File: config.mk
export PLATFORM = asap7
export DESIGN_NAME = change_dispenser
export DESIGN_NICKNAME = d
export VERILOG_FILES = /design/src/rtl/vm_pkg.sv /design/src/rtl/change_denom_pick.sv /design/src/rtl/change_dispenser.sv
export SDC_FILE = /design/constraint.sdc
export NUM_CORES = 1
export LEC_CHECK = 0
export BUFFER_PORTS_ARGS = -buffer_cell BUFx3_ASAP7_75t_R
export CAP_MARGIN = 20
export CORE_MARGIN = 1
export CORE_UTILIZATION = 58
export CORNER = TC
export CTS_CLUSTER_SIZE = 40
export DETAILED_ROUTE_END_ITERATION = 8
export GPL_TIMING_DRIVEN = 0
export PLACE_DENSITY = 0.81
export SETUP_SLACK_MARGIN = 2.0
export SLEW_MARGIN = 20
export SYNTH_ARGS = -nofsm -noshare
export SYNTH_HDL_FRONTEND = slang
export SYNTH_SLANG_ARGS = --single-unit
File: constraint.sdc
# times in ps, capacitances in fF
create_clock -name clk -period 329 [get_ports clk]
set_input_delay 49.35 -clock clk [delete_from_list [all_inputs] [get_ports clk]]
set_output_delay 49.35 -clock clk [all_outputs]
set_load 0.5 [all_outputs]
File: src/rtl/vm_pkg.sv
// Shared vending-machine encodings: coin selects, denomination values, error codes, payout states.
package vm_pkg;

    localparam logic [1:0] COIN_NONE = 2'b00;
    localparam logic [1:0] COIN_5    = 2'b01;
    localparam logic [1:0] COIN_10   = 2'b10;
    localparam logic [1:0] COIN_1    = 2'b11;

    localparam int unsigned DENOM_10 = 10;
    localparam int unsigned DENOM_5  = 5;
    localparam int unsigned DENOM_1  = 1;

    localparam logic [1:0] ERR_OK    = 2'b00;
    localparam logic [1:0] ERR_NOCHG = 2'b01;
    localparam logic [1:0] ERR_JAM   = 2'b10;

    typedef enum logic [2:0] {
        StIdle,
        StSelect,
        StFire,
        StWaitAck,
        StDone,
        StFault
    } pay_state_e;

endpackage

File: src/rtl/change_denom_pick.sv
// Greedy coin choice: largest denomination that fits the amount owed and whose hopper is not empty.
module change_denom_pick
    import vm_pkg::*;
#(
    parameter int unsigned AMT_W = 4
) (
    input  logic [AMT_W-1:0] remaining,
    input  logic [2:0]       hop_empty,
    output logic             found,
    output logic [1:0]       coin_sel,
    output logic [AMT_W-1:0] denom
);

    logic [31:0] rem_ext;
    assign rem_ext = 32'(remaining);

    always_comb begin
        found    = 1'b0;
        coin_sel = COIN_NONE;
        denom    = '0;
        if (rem_ext >= DENOM_10 && !hop_empty[2]) begin
            found    = 1'b1;
            coin_sel = COIN_10;
            denom    = AMT_W'(DENOM_10);
        end else if (rem_ext >= DENOM_5 && !hop_empty[1]) begin
            found    = 1'b1;
            coin_sel = COIN_5;
            denom    = AMT_W'(DENOM_5);
        end else if (rem_ext >= DENOM_1 && !hop_empty[0]) begin
            found    = 1'b1;
            coin_sel = COIN_1;
            denom    = AMT_W'(DENOM_1);
        end
    end

endmodule

File: src/rtl/change_dispenser.sv
// Change payout controller: drives the $10/$5/$1 hoppers one coin at a time until the amount is paid.
module change_dispenser
    import vm_pkg::*;
#(
    parameter int unsigned AMT_W       = 4,
    parameter int unsigned PULSE_CYC   = 4,
    parameter int unsigned ACK_TIMEOUT = 64
) (
    input  logic             clk,
    input  logic             reset,
    input  logic             req_valid,
    output logic             req_ready,
    input  logic [AMT_W-1:0] req_amount,
    input  logic [2:0]       hop_empty,
    output logic [1:0]       coin_sel,
    output logic             coin_fire,
    input  logic             coin_ack,
    output logic             busy,
    output logic             done,
    output logic             error,
    output logic [1:0]       err_code,
    output logic [AMT_W-1:0] remaining
);

    localparam int unsigned PW = $clog2(PULSE_CYC + 1);
    localparam int unsigned TW = $clog2(ACK_TIMEOUT);

    pay_state_e       state_q;
    logic [1:0]       coin_sel_q;
    logic             coin_fire_q;
    logic             busy_q;
    logic             done_q;
    logic             error_q;
    logic [1:0]       err_code_q;
    logic [AMT_W-1:0] remaining_q;
    logic [AMT_W-1:0] denom_q;
    logic [PW-1:0]    pulse_cnt_q;
    logic [TW-1:0]    to_cnt_q;

    logic             pick_found;
    logic [1:0]       pick_sel;
    logic [AMT_W-1:0] pick_denom;

    change_denom_pick #(
        .AMT_W (AMT_W)
    ) u_pick (
        .remaining (remaining_q),
        .hop_empty (hop_empty),
        .found     (pick_found),
        .coin_sel  (pick_sel),
        .denom     (pick_denom)
    );

    always_ff @(posedge clk or posedge reset) begin
        if (reset) begin
            state_q     <= StIdle;
            coin_sel_q  <= COIN_NONE;
            coin_fire_q <= 1'b0;
            busy_q      <= 1'b0;
            done_q      <= 1'b0;
            error_q     <= 1'b0;
            err_code_q  <= ERR_OK;
            remaining_q <= '0;
            denom_q     <= '0;
            pulse_cnt_q <= '0;
            to_cnt_q    <= '0;
        end else begin
            done_q  <= 1'b0;
            error_q <= 1'b0;
            unique case (state_q)
                StIdle: begin
                    if (req_valid) begin
                        remaining_q <= req_amount;
                        err_code_q  <= ERR_OK;
                        busy_q      <= 1'b1;
                        state_q     <= (req_amount == '0) ? StDone : StSelect;
                    end
                end
                StSelect: begin
                    if (pick_found) begin
                        coin_sel_q  <= pick_sel;
                        denom_q     <= pick_denom;
                        coin_fire_q <= 1'b1;
                        pulse_cnt_q <= PW'(PULSE_CYC - 1);
                        state_q     <= StFire;
                    end else begin
                        err_code_q <= ERR_NOCHG;
                        state_q    <= StFault;
                    end
                end
                StFire: begin
                    // Last pulse cycle: drop the solenoid and start the ack window.
                    if (pulse_cnt_q == '0) begin
                        coin_fire_q <= 1'b0;
                        to_cnt_q    <= '0;
                        state_q     <= StWaitAck;
                    end else begin
                        pulse_cnt_q <= pulse_cnt_q - PW'(1);
                    end
                end
                StWaitAck: begin
                    if (coin_ack) begin
                        remaining_q <= remaining_q - denom_q;
                        state_q     <= (remaining_q == denom_q) ? StDone : StSelect;
                    end else if (to_cnt_q == TW'(ACK_TIMEOUT - 1)) begin
                        err_code_q <= ERR_JAM;
                        state_q    <= StFault;
                    end else begin
                        to_cnt_q <= to_cnt_q + TW'(1);
                    end
                end
                StDone: begin
                    done_q     <= 1'b1;
                    busy_q     <= 1'b0;
                    coin_sel_q <= COIN_NONE;
                    state_q    <= StIdle;
                end
                StFault: begin
                    error_q    <= 1'b1;
                    busy_q     <= 1'b0;
                    coin_sel_q <= COIN_NONE;
                    state_q    <= StIdle;
                end
                default: state_q <= StIdle;
            endcase
        end
    end

    assign req_ready = (state_q == StIdle);
    assign coin_sel  = coin_sel_q;
    assign coin_fire = coin_fire_q;
    assign busy      = busy_q;
    assign done      = done_q;
    assign error     = error_q;
    assign err_code  = err_code_q;
    assign remaining = remaining_q;

endmodule

==> After elaboration in Yosys (flattened, before gate mapping) <==
Cells that the tools add are included.
{ "word_totals": {"latch_bits": 0, "inputBits": 11, "mem_bits_ro": 0, "mem_count": 0, "register_bits": 28, "output_inout_bits": 13, "mem_bits_rw": 0, "word_cells": 100} }
{ "classes": {"shifts": 0, "n_addsub": 3, "n_div": 0, "muxes": 41, "magnitude_cmp": 3, "n_reduce_logical": 25, "multipliers": 0, "n_bitwise": 0, "n_eq_ne": 17} }
{ "op_table": {"columns": ["cell", "n"], "rows": [
  ["$mux 3", 9],
  ["$mux 6", 3],
  ["$ne 2x2->1 const B", 9],
  ["$mux 2", 8],
  ["$mux 4", 4],
  ["$pmux 3 s4", 1],
  ["$pmux 6 s2", 1],
  ["$reduce_and 3->1", 4],
  ["$reduce_bool 2->1", 5],
  ["$mux 1", 9],
  ["$pmux 4 s2", 1],
  ["$add 6x1->6 const B", 1],
  ["$eq 3x2->1 const B", 2],
  ["$eq 3x3->1 const B", 2],
  ["$eq 6x6->1 const B", 1],
  ["$logic_not 3->1", 2],
  ["$pmux 2 s3", 1],
  ["$pmux 3 s2", 1],
  ["$reduce_and 2->1", 3],
  ["$reduce_and 5->1", 1],
  ["$eq 4x4->1", 1],
  ["$ge 4x1->1 const B", 1],
  ["$ge 4x3->1 const B", 1],
  ["$ge 4x4->1 const B", 1],
  ["other kinds (12)", 17]
]} }

==> Longest topological paths before layout <==
Gate-level depths: netlist (run 1).
{ "logic_depth": {"depth_word": 7, "ltp_mapped": 8, "depth_no_buf": 7} }

==> Hierarchy <==
A second synthesis (run 1) with hierarchy kept.
{ "hier_totals": {"cells_unflattened": 214, "hier_area_um2": 27.819} }
{ "modules_own_cells": {"columns": ["mod", "area_each_um2", "n_inst", "cells_per_inst", "seq_area_each_um2"], "rows": [
  ["change_dispenser", 25.602, 1, 191, 10.614],
  ["change_denom_pick", 2.216, 1, 23, 0.000]
]} }

==> Least setup slack after synthesis (run 1) <==
OpenSTA, ideal clock, no wires.
{ "synth_timing": {"kind": "register -> register", "from": "register remaining_q[1], in the netlist remaining[1]", "to": "register pulse_cnt_q[1]", "setup_ps": 28.4, "path_stages_with_launch": 8, "period_less_slack_ps": 273.2, "arrival_ps": 244.9, "n_path_buf": 2, "slack_ps": 55.8, "t_required_ps": 300.6, "path_cell_list": "DFFASRHQNx1 BUFx6f AND4x2 OR4x1 AO21x1 BUFx6f OA211x2 AOI211x1"} }
{ "synth_between": {"elab_chain_cells": 7, "word_cells_on_any_way": 11, "classes_between": "order compare (3); eq/ne (1); mux (3); reduce/logical (4)"} }
{ "synth_lines": {"columns": ["item", "line_no", "rtl"], "rows": [
  ["start, declared", "change_dispenser.sv:35", "logic [AMT_W-1:0] remaining_q;"],
  ["start signal, assigned", "change_dispenser.sv:73", "remaining_q <= req_amount;"],
  ["start signal, assigned", "change_dispenser.sv:103", "remaining_q <= remaining_q - denom_q;"],
  ["$ge 4x1->1", "change_denom_pick.sv:29", "end else if (rem_ext >= DENOM_1 && !hop_empty[0]) begin"],
  ["$logic_and 1x1->1", "change_denom_pick.sv:29", null],
  ["$mux 1", "change_denom_pick.sv:29", null],
  ["$mux 1", "change_denom_pick.sv:25", "end else if (rem_ext >= DENOM_5 && !hop_empty[1]) begin"],
  ["$mux 1 *", "change_denom_pick.sv:21", "if (rem_ext >= DENOM_10 && !hop_empty[2]) begin"],
  ["$ne 2x2->1 (no source line) *", null, null],
  ["$reduce_and 3->1 (no source line) *", null, null],
  ["end signal, assigned", "change_dispenser.sv:84", "pulse_cnt_q <= PW'(PULSE_CYC - 1);"],
  ["end signal, assigned", "change_dispenser.sv:98", "pulse_cnt_q <= pulse_cnt_q - PW'(1);"],
  ["end, declared", "change_dispenser.sv:37", "logic [PW-1:0] pulse_cnt_q;"]
]} }
Every way passes the cells marked *; elsewhere a longest branch is shown, timed or not.
A chain may end at the register's enable or synchronous reset.

==> Worst setup path in the final report (run 1) <==
{ "layout_timing": {"from": "register remaining_q[0], in the netlist remaining[0]", "to": "register pulse_cnt_q[1]"} }
The elaborated chain is that of the path after synthesis.

==> results of run 1 <==
[cell type report]
class	instances	area, sq um
well taps	48	1.400
inverters	29	1.283
multi-input cells	123	13.02
flip-flops and latches	27	10.24
clock buffers	3	0.2187
plain buffers	10	1.108
repair buffers	23	2.012
clock inverters	1	0.08748
tie cells	27	1.181
fillers	239	12.15
[per-layer routing]
layer  wire length, um  GRT usage
M4                  60    0.02177
M2                 169     0.1860
M7                   0          0
M6                   0          0
M5                  11    0.02338
M3                 231     0.1607
[cells in the mapped netlist, drive strengths merged]
cell type and count:
NOR3 2, BUF 10, OR3 6, AO221 1, AO22 2, NAND3 2, DFFASRHQN 27, AOI22 1
MAJ 1, XNOR2 3, AND2 6, OR5 3, OR2 3, OA31 1, OR4 4, NOR2 8
FA 1, AO21 17, NAND2 12, OA21 5, AND4 4, INV 29, AND3 14, AOI21 5
OA211 7, TIEHI 1, AO32 6, OAI21 6, AOI211 3
[path summary, 6_finish.rpt]
check,slack [ps],end,from,cells after the start
worst max-delay path,35,pulse_cnt_q[1],remaining[0],7
worst min-delay path,10,remaining[0],req_amount[0],3
worst max register to register,35,pulse_cnt_q[1],remaining[0],7
worst min register to register,55,coin_fire,coin_fire,1
max in group asynchronous,245,to_cnt_q[3],reset,2
min in group asynchronous,47,coin_sel[0],reset,2
[tightest hold or removal path, stage by stage]
cell	delay [ps]
BUFx3	15
OAI21x1	12
AOI22x1	9
[logic make-up after synthesis]
family | after synthesis | synth area share
AOI/OAI and AO/OA | 54 | 0.2372
xor gates and xnor gates | 3 | 0.01873
adders and majority gates | 2 | 0.01305
buffers and inverters | 39 | 0.09308
DFF | 27 | 0.3984
other | 1 | 0.001703
and+or+nand+nor | 64 | 0.2378
[power by group through the flow]
stage          registers [uW]  clock network, uW  logic [uW]
4_1_cts                   166               43.0         352
6_report                  167               41.9         353
3_5_place_dp              170                  0         351
2_1_floorplan             166                  0         290
3_3_place_gp              169                  0         348
5_1_grt                   169               44.6         369
[per-stage QoR]
stage / instances / power (uW)
floorplan: 216 / 456.2
global placement: 287 / 517.3
detailed placement: 287 / 520.9
CTS: 291 / 561.7
global route: 291 / 582.2
finish: 291 / 561.4
[registers in the layout, indices dropped and copies added, names as in the netlist]
register and flops:
to_cnt_q 6, remaining 4, denom_q 3, pulse_cnt_q 3, state_q 3, coin_sel 2, err_code 2, busy 1
coin_fire 1, done 1, error 1
==> summary.txt, run 1 <==
Placement
  • PortBufs: 23
  • Dpl hpwl: ~370 um
  • DP Worst Slack: 43.19 ps
  • Routability cong.: ~0.51
  • Dpl cell area: between 30 and 40 sq um

CTS
  • Post-CTS Setup Bufs: 0
  • Longest Clk Path Bufs: 2
  • Worst skew pair latency: roughly 53 ps
  • Clock transition at path regs: between 40 and 50 ps
  • Total CTS buffers: 3
  • Sink Count: 27
  • H-tree depth: 1
  • CTS tree: built
  • Post-cts hold buffer count: 0
  • Post-CTS Resized: 0
  • Clk Tree Root Cell: BUFx2

Logic synthesis
  • Yosys reg bits: 27
  • Synth area leader: DFFASRHQNx1
  • Post-Syn Instances: 190
  • Synth top area cells: DFFASRHQNx1 (40%), AO21x1 (5.8%), AND3x1 (4.8%)
  • Synth warn: 1
  • Synth top area share: 0.3984
  • Mapped Area: about 26 sq um
  • Cell variety after synth: 33
  • Mean Syn Cell Area: roughly 0.14 sq um
  • Seq/Total Area, Yosys: 0.3984

Finish
  • Fin area: approximately 30 sq um
  • Post-layout net count: ~260
  • Final Util: 0.7155
  • Fraction of layout cells with a size suffix above 1: 0.2675
  • Commonest cells after routing, fill and taps aside: INVx1 (28), DFFASRHQNx1 (27), TIEHIx1 (27)
  • Area delta synth->final: 18.90%
  • Inserted Diodes: 0
  • Commonest non-fill, non-tap cell in the layout: INVx1

Global route
  • Vias in the first global route: between 1.5k and 2k
  • First-pass GRT wire length: between 700 and 800 um
  • Grt ovf: 0
  • Gr usage total: 0.08049
  • Largest net degree at the start of global routing: 28

Floorplanning
  • Die ar.: around 75 sq um
  • Initial Utilization: 0.6018
  • Die Y-Extent: just under 9 um
  • Die X: about 8.7 um
  • Core area: about 43 sq um
  • # IOs: 24
  • Std cell rows: 24

Detailed routing
  • Via density: approximately 6.8
  • Final WL: 472 um
  • Average wire per standard cell: 1.622 um
  • Remaining DRCs: 0
  • Drt first pass iters: 2
  • Routed Antenna Nets: 0
  • Vias: about 2.0k
  • First DRT Iteration DRCs: 39

Power and ir drop
  • Clock Power Share: 0.075
  • Power density cells: 18380 mW/mm^2
  • Comb pwr share: 0.629
  • Int Pwr: roughly 320 uW
  • Lkg Pwr: roughly 0.021 uW
  • Switching Power: approximately 240 uW
  • Sequential Power Share: 0.297
  • Max VDD drop: around 3600 uV
  • Net Sw Frac: 0.4268

Critical path
  • WP data arrival: about 330 ps
  • Worst path bufs/invs: 2
  • Crit Path Max Fanout: 9
  • CP Cell Sequence: BUFx6f > AND4x2 > OR4x1 > AO21x1 > BUFx6f > OA211x2 > AOI211x1
  • Critical path class: reg2reg
  • Startpoint class of the critical path: register
  • Slowest cell on the critical path: DFFASRHQNx1
  • Worst path max stage delay: roughly 70 ps
  • Cell mode on critical path: BUFx6f
  • Critical Path RT: approximately 360 ps
  • Top delay family on crit path: compound AO/OA/AOI/OAI gates
  • CP endpoint kind: register

Timing
  • Headroom to the max-slew limit: 0.2831
  • Fin crit share: 0.8947
  • PnR worst setup slack: between 30 and 40 ps
  • Minimum hold slack: ~10 ps
  • Final critical-path required period: approximately 290 ps
  • Max frequency: roughly 3400 MHz
  • Worst Tran Pin Value: about 230 ps
  • Endpoints failing hold: 0
  • Max-slew violation count: 0
  • Final setup skew: 5.680 ps
  • Setup TNS: 0 ps
  • RSZ-0062 raised after global routing: false
  • Final setup vio count: 0

Run status
  • Status: finished, final reports clean

Flow run
  • MaxCap Viol Count: 0

Min path
  • Hold crit path type: in2reg
No activity file was read; power rests on OpenSTA's default activity.
==> inputs of run 2 (changes only) <==
PLACE_DENSITY = 0.91   (was 0.81)
clock period = 330 ps   (was 329 ps; I/O delays follow)
==> summary.txt, run 2 (synthesized netlist as in run 1, its figures left out) <==
Run status
  • Status: finished, final reports clean

Global route
  • Vias in the first global route: 1814 (+1.1%)
  • First-pass GRT wire length: 796 um (+0.51%)
  • Largest net degree at the start of global routing: 28 (unchanged)
  • Grt ovf: 0 (unchanged)
  • Gr usage total: 0.08039 (-0.00009639)

Finish
  • Commonest non-fill, non-tap cell in the layout: INVx1
  • Final Util: 0.7182 (+0.002733)
  • Area delta synth->final: 19.35%
  • Commonest cells after routing, fill and taps aside: INVx1 (28), DFFASRHQNx1 (27), TIEHIx1 (27)
  • Inserted Diodes: 0 (unchanged)
  • Fraction of layout cells with a size suffix above 1: 0.2675 (unchanged)
  • Largest Register: to_cnt_q
  • Max reg flops: 6 (unchanged)
  • Post-layout net count: 256 (unchanged)

Placement
  • PortBufs: 23 (unchanged)
  • Dpl hpwl: 375.3 um (+0.46%)
  • Routability cong.: 0.4866 (-4.5%)

Timing
  • Final setup skew: 7.504 ps (+1.823 ps)
  • Minimum hold slack: 13.66 ps (+3.545 ps)
  • Final critical-path required period: 292.6 ps (-1.789 ps)
  • Endpoints failing hold: 0 (unchanged)
  • Final setup vio count: 0 (unchanged)
  • Max frequency: 3418 MHz (+0.61%)
  • RSZ-0062 raised after global routing: false
  • Setup TNS: 0 ps (unchanged)
  • Fin crit share: 0.8866 (-0.008131)
  • Max-slew violation count: 0 (unchanged)
  • Worst Tran Pin Value: 229.2 ps (-0.2273 ps)
  • Headroom to the max-slew limit: 0.2838 (+0.0007100)

Power and ir drop
  • Max VDD drop: 4465 uV (+23%)
  • Power density cells: 18600 mW/mm^2 (+1.2%)
  • Lkg Pwr: 0.02099 uW (+0.99%)

CTS
  • Sink Count: 27 (unchanged)
  • Longest Clk Path Bufs: 2 (unchanged)
  • Post-CTS Resized: 0 (unchanged)
  • Clock transition at path regs: 44 ps (-5 ps)
  • H-tree depth: 1 (unchanged)
  • Total CTS buffers: 3 (unchanged)
  • Clk Tree Root Cell: BUFx2
  • Post-CTS Setup Bufs: 0 (unchanged)
  • Worst skew pair latency: 54 ps (about the same)
  • Post-cts hold buffer count: 0 (unchanged)
  • CTS tree: built

Floorplanning
  • Initial Utilization: 0.6018 (unchanged)
  • Die ar.: 74.91 sq um (unchanged)
  • Std cell rows: 24 (unchanged)
  • Core area: 42.69 sq um (unchanged)
  • Die X: 8.655 um (unchanged)
  • Die Y-Extent: 8.655 um (unchanged)
  • # IOs: 24 (unchanged)

Min path
  • Hold crit path type: in2reg

Critical path
  • Cell mode on critical path: BUFx6f
  • Critical Path RT: 365 ps (+2 ps)
  • Top delay family on crit path: compound AO/OA/AOI/OAI gates
  • CP Cell Sequence: BUFx6f > AND4x2 > OR4x1 > AO21x1 > BUFx6f > OA211x2 > AOI211x1
  • Worst path max stage delay: 70 ps (about the same)
  • Slowest cell on the critical path: DFFASRHQNx1
  • Critical path class: reg2reg
  • Startpoint class of the critical path: register
  • Crit Path Max Fanout: 9 (unchanged)
  • Worst path bufs/invs: 2 (unchanged)
  • WP data arrival: 327 ps (about the same)
  • CP endpoint kind: register

Detailed routing
  • Via density: 6.880 (+1.4%)
  • Remaining DRCs: 0 (unchanged)
  • Vias: 2002 (+1.4%)
  • Average wire per standard cell: 1.649 um (+1.7%)
  • Routed Antenna Nets: 0 (unchanged)
  • Final WL: 480 um (+1.7%)
  • Drt first pass iters: 4 (+2)
  • First DRT Iteration DRCs: 42 (+7.7%)

Flow run
  • MaxCap Viol Count: 0 (unchanged)
==> run 2: cell types whose count changed in the layout (fill, tap and decap cells not counted), sizes merged <==
| cell | delta |
|---|---|
| INV | -1 |
| BUF | +1 |
==> run 2: worst register-to-register path, stage delays in order (launching register included) <==
cell         delay (ps)
DFFASRHQNx1          70
BUFx6f               26
AND4x2               24
OR4x1                50
AO21x1               31
BUFx6f               22
OA211x2              38
AOI211x1             16
==> run 2: layer usage <==
metal  GRT usage  wire length, um
M2        0.1890              175
M5       0.02109               13
M7             0                0
M6             0                0
M3        0.1640              242
M4       0.01579               49
==> run 2: path summary, 6_finish.rpt <==
path | cells past startpoint | slack (ps) | start | end
setup / recovery | 7 | 37 | remaining[1] | pulse_cnt_q[1]
hold / removal | 3 | 14 | req_amount[0] | remaining[0]
setup reg to reg | 7 | 37 | remaining[1] | pulse_cnt_q[1]
hold reg to reg | 1 | 54 | coin_fire | coin_fire
max in group asynchronous | 2 | 243 | reset | denom_q[0]
min in group asynchronous | 2 | 42 | reset | error
==> run 2: final cells by class <==
class	instances	area [sq um]
Inverter	29	1.283
Timing Repair Buffer	23	2.012
Tap cell	48	1.400
Buffer	10	1.108
Fill cell	250	12.03
Clock buffer	4	0.4228
Tie cell	27	1.181
Sequential cell	27	10.24
Multi-Input combinational cell	123	13.02
==> run 2: per-stage QoR <==
step / worst slack (ps) / cell area, sq um / cells / total power (uW)
2_1_floorplan: 56.75 / 26.83 / 216 / 454.8
5_1_grt: 30.21 / 30.66 / 291 / 590.8
4_1_cts: 35.83 / 30.66 / 291 / 570.2
6_report: 37.42 / 30.66 / 291 / 570.4
3_5_place_dp: 40.88 / 30.24 / 287 / 520.1
3_3_place_gp: 46.32 / 30.24 / 287 / 514.1
==> run 2: report_power, final <==
part           total (uW)  internal (uW)  leakage [uW]  switching, uW
Sequential            166            136       0.00451           29.6
Clock                51.9           22.2      0.000512           29.7
Combinational         353            174        0.0160            179
Total                 570            332        0.0210            238
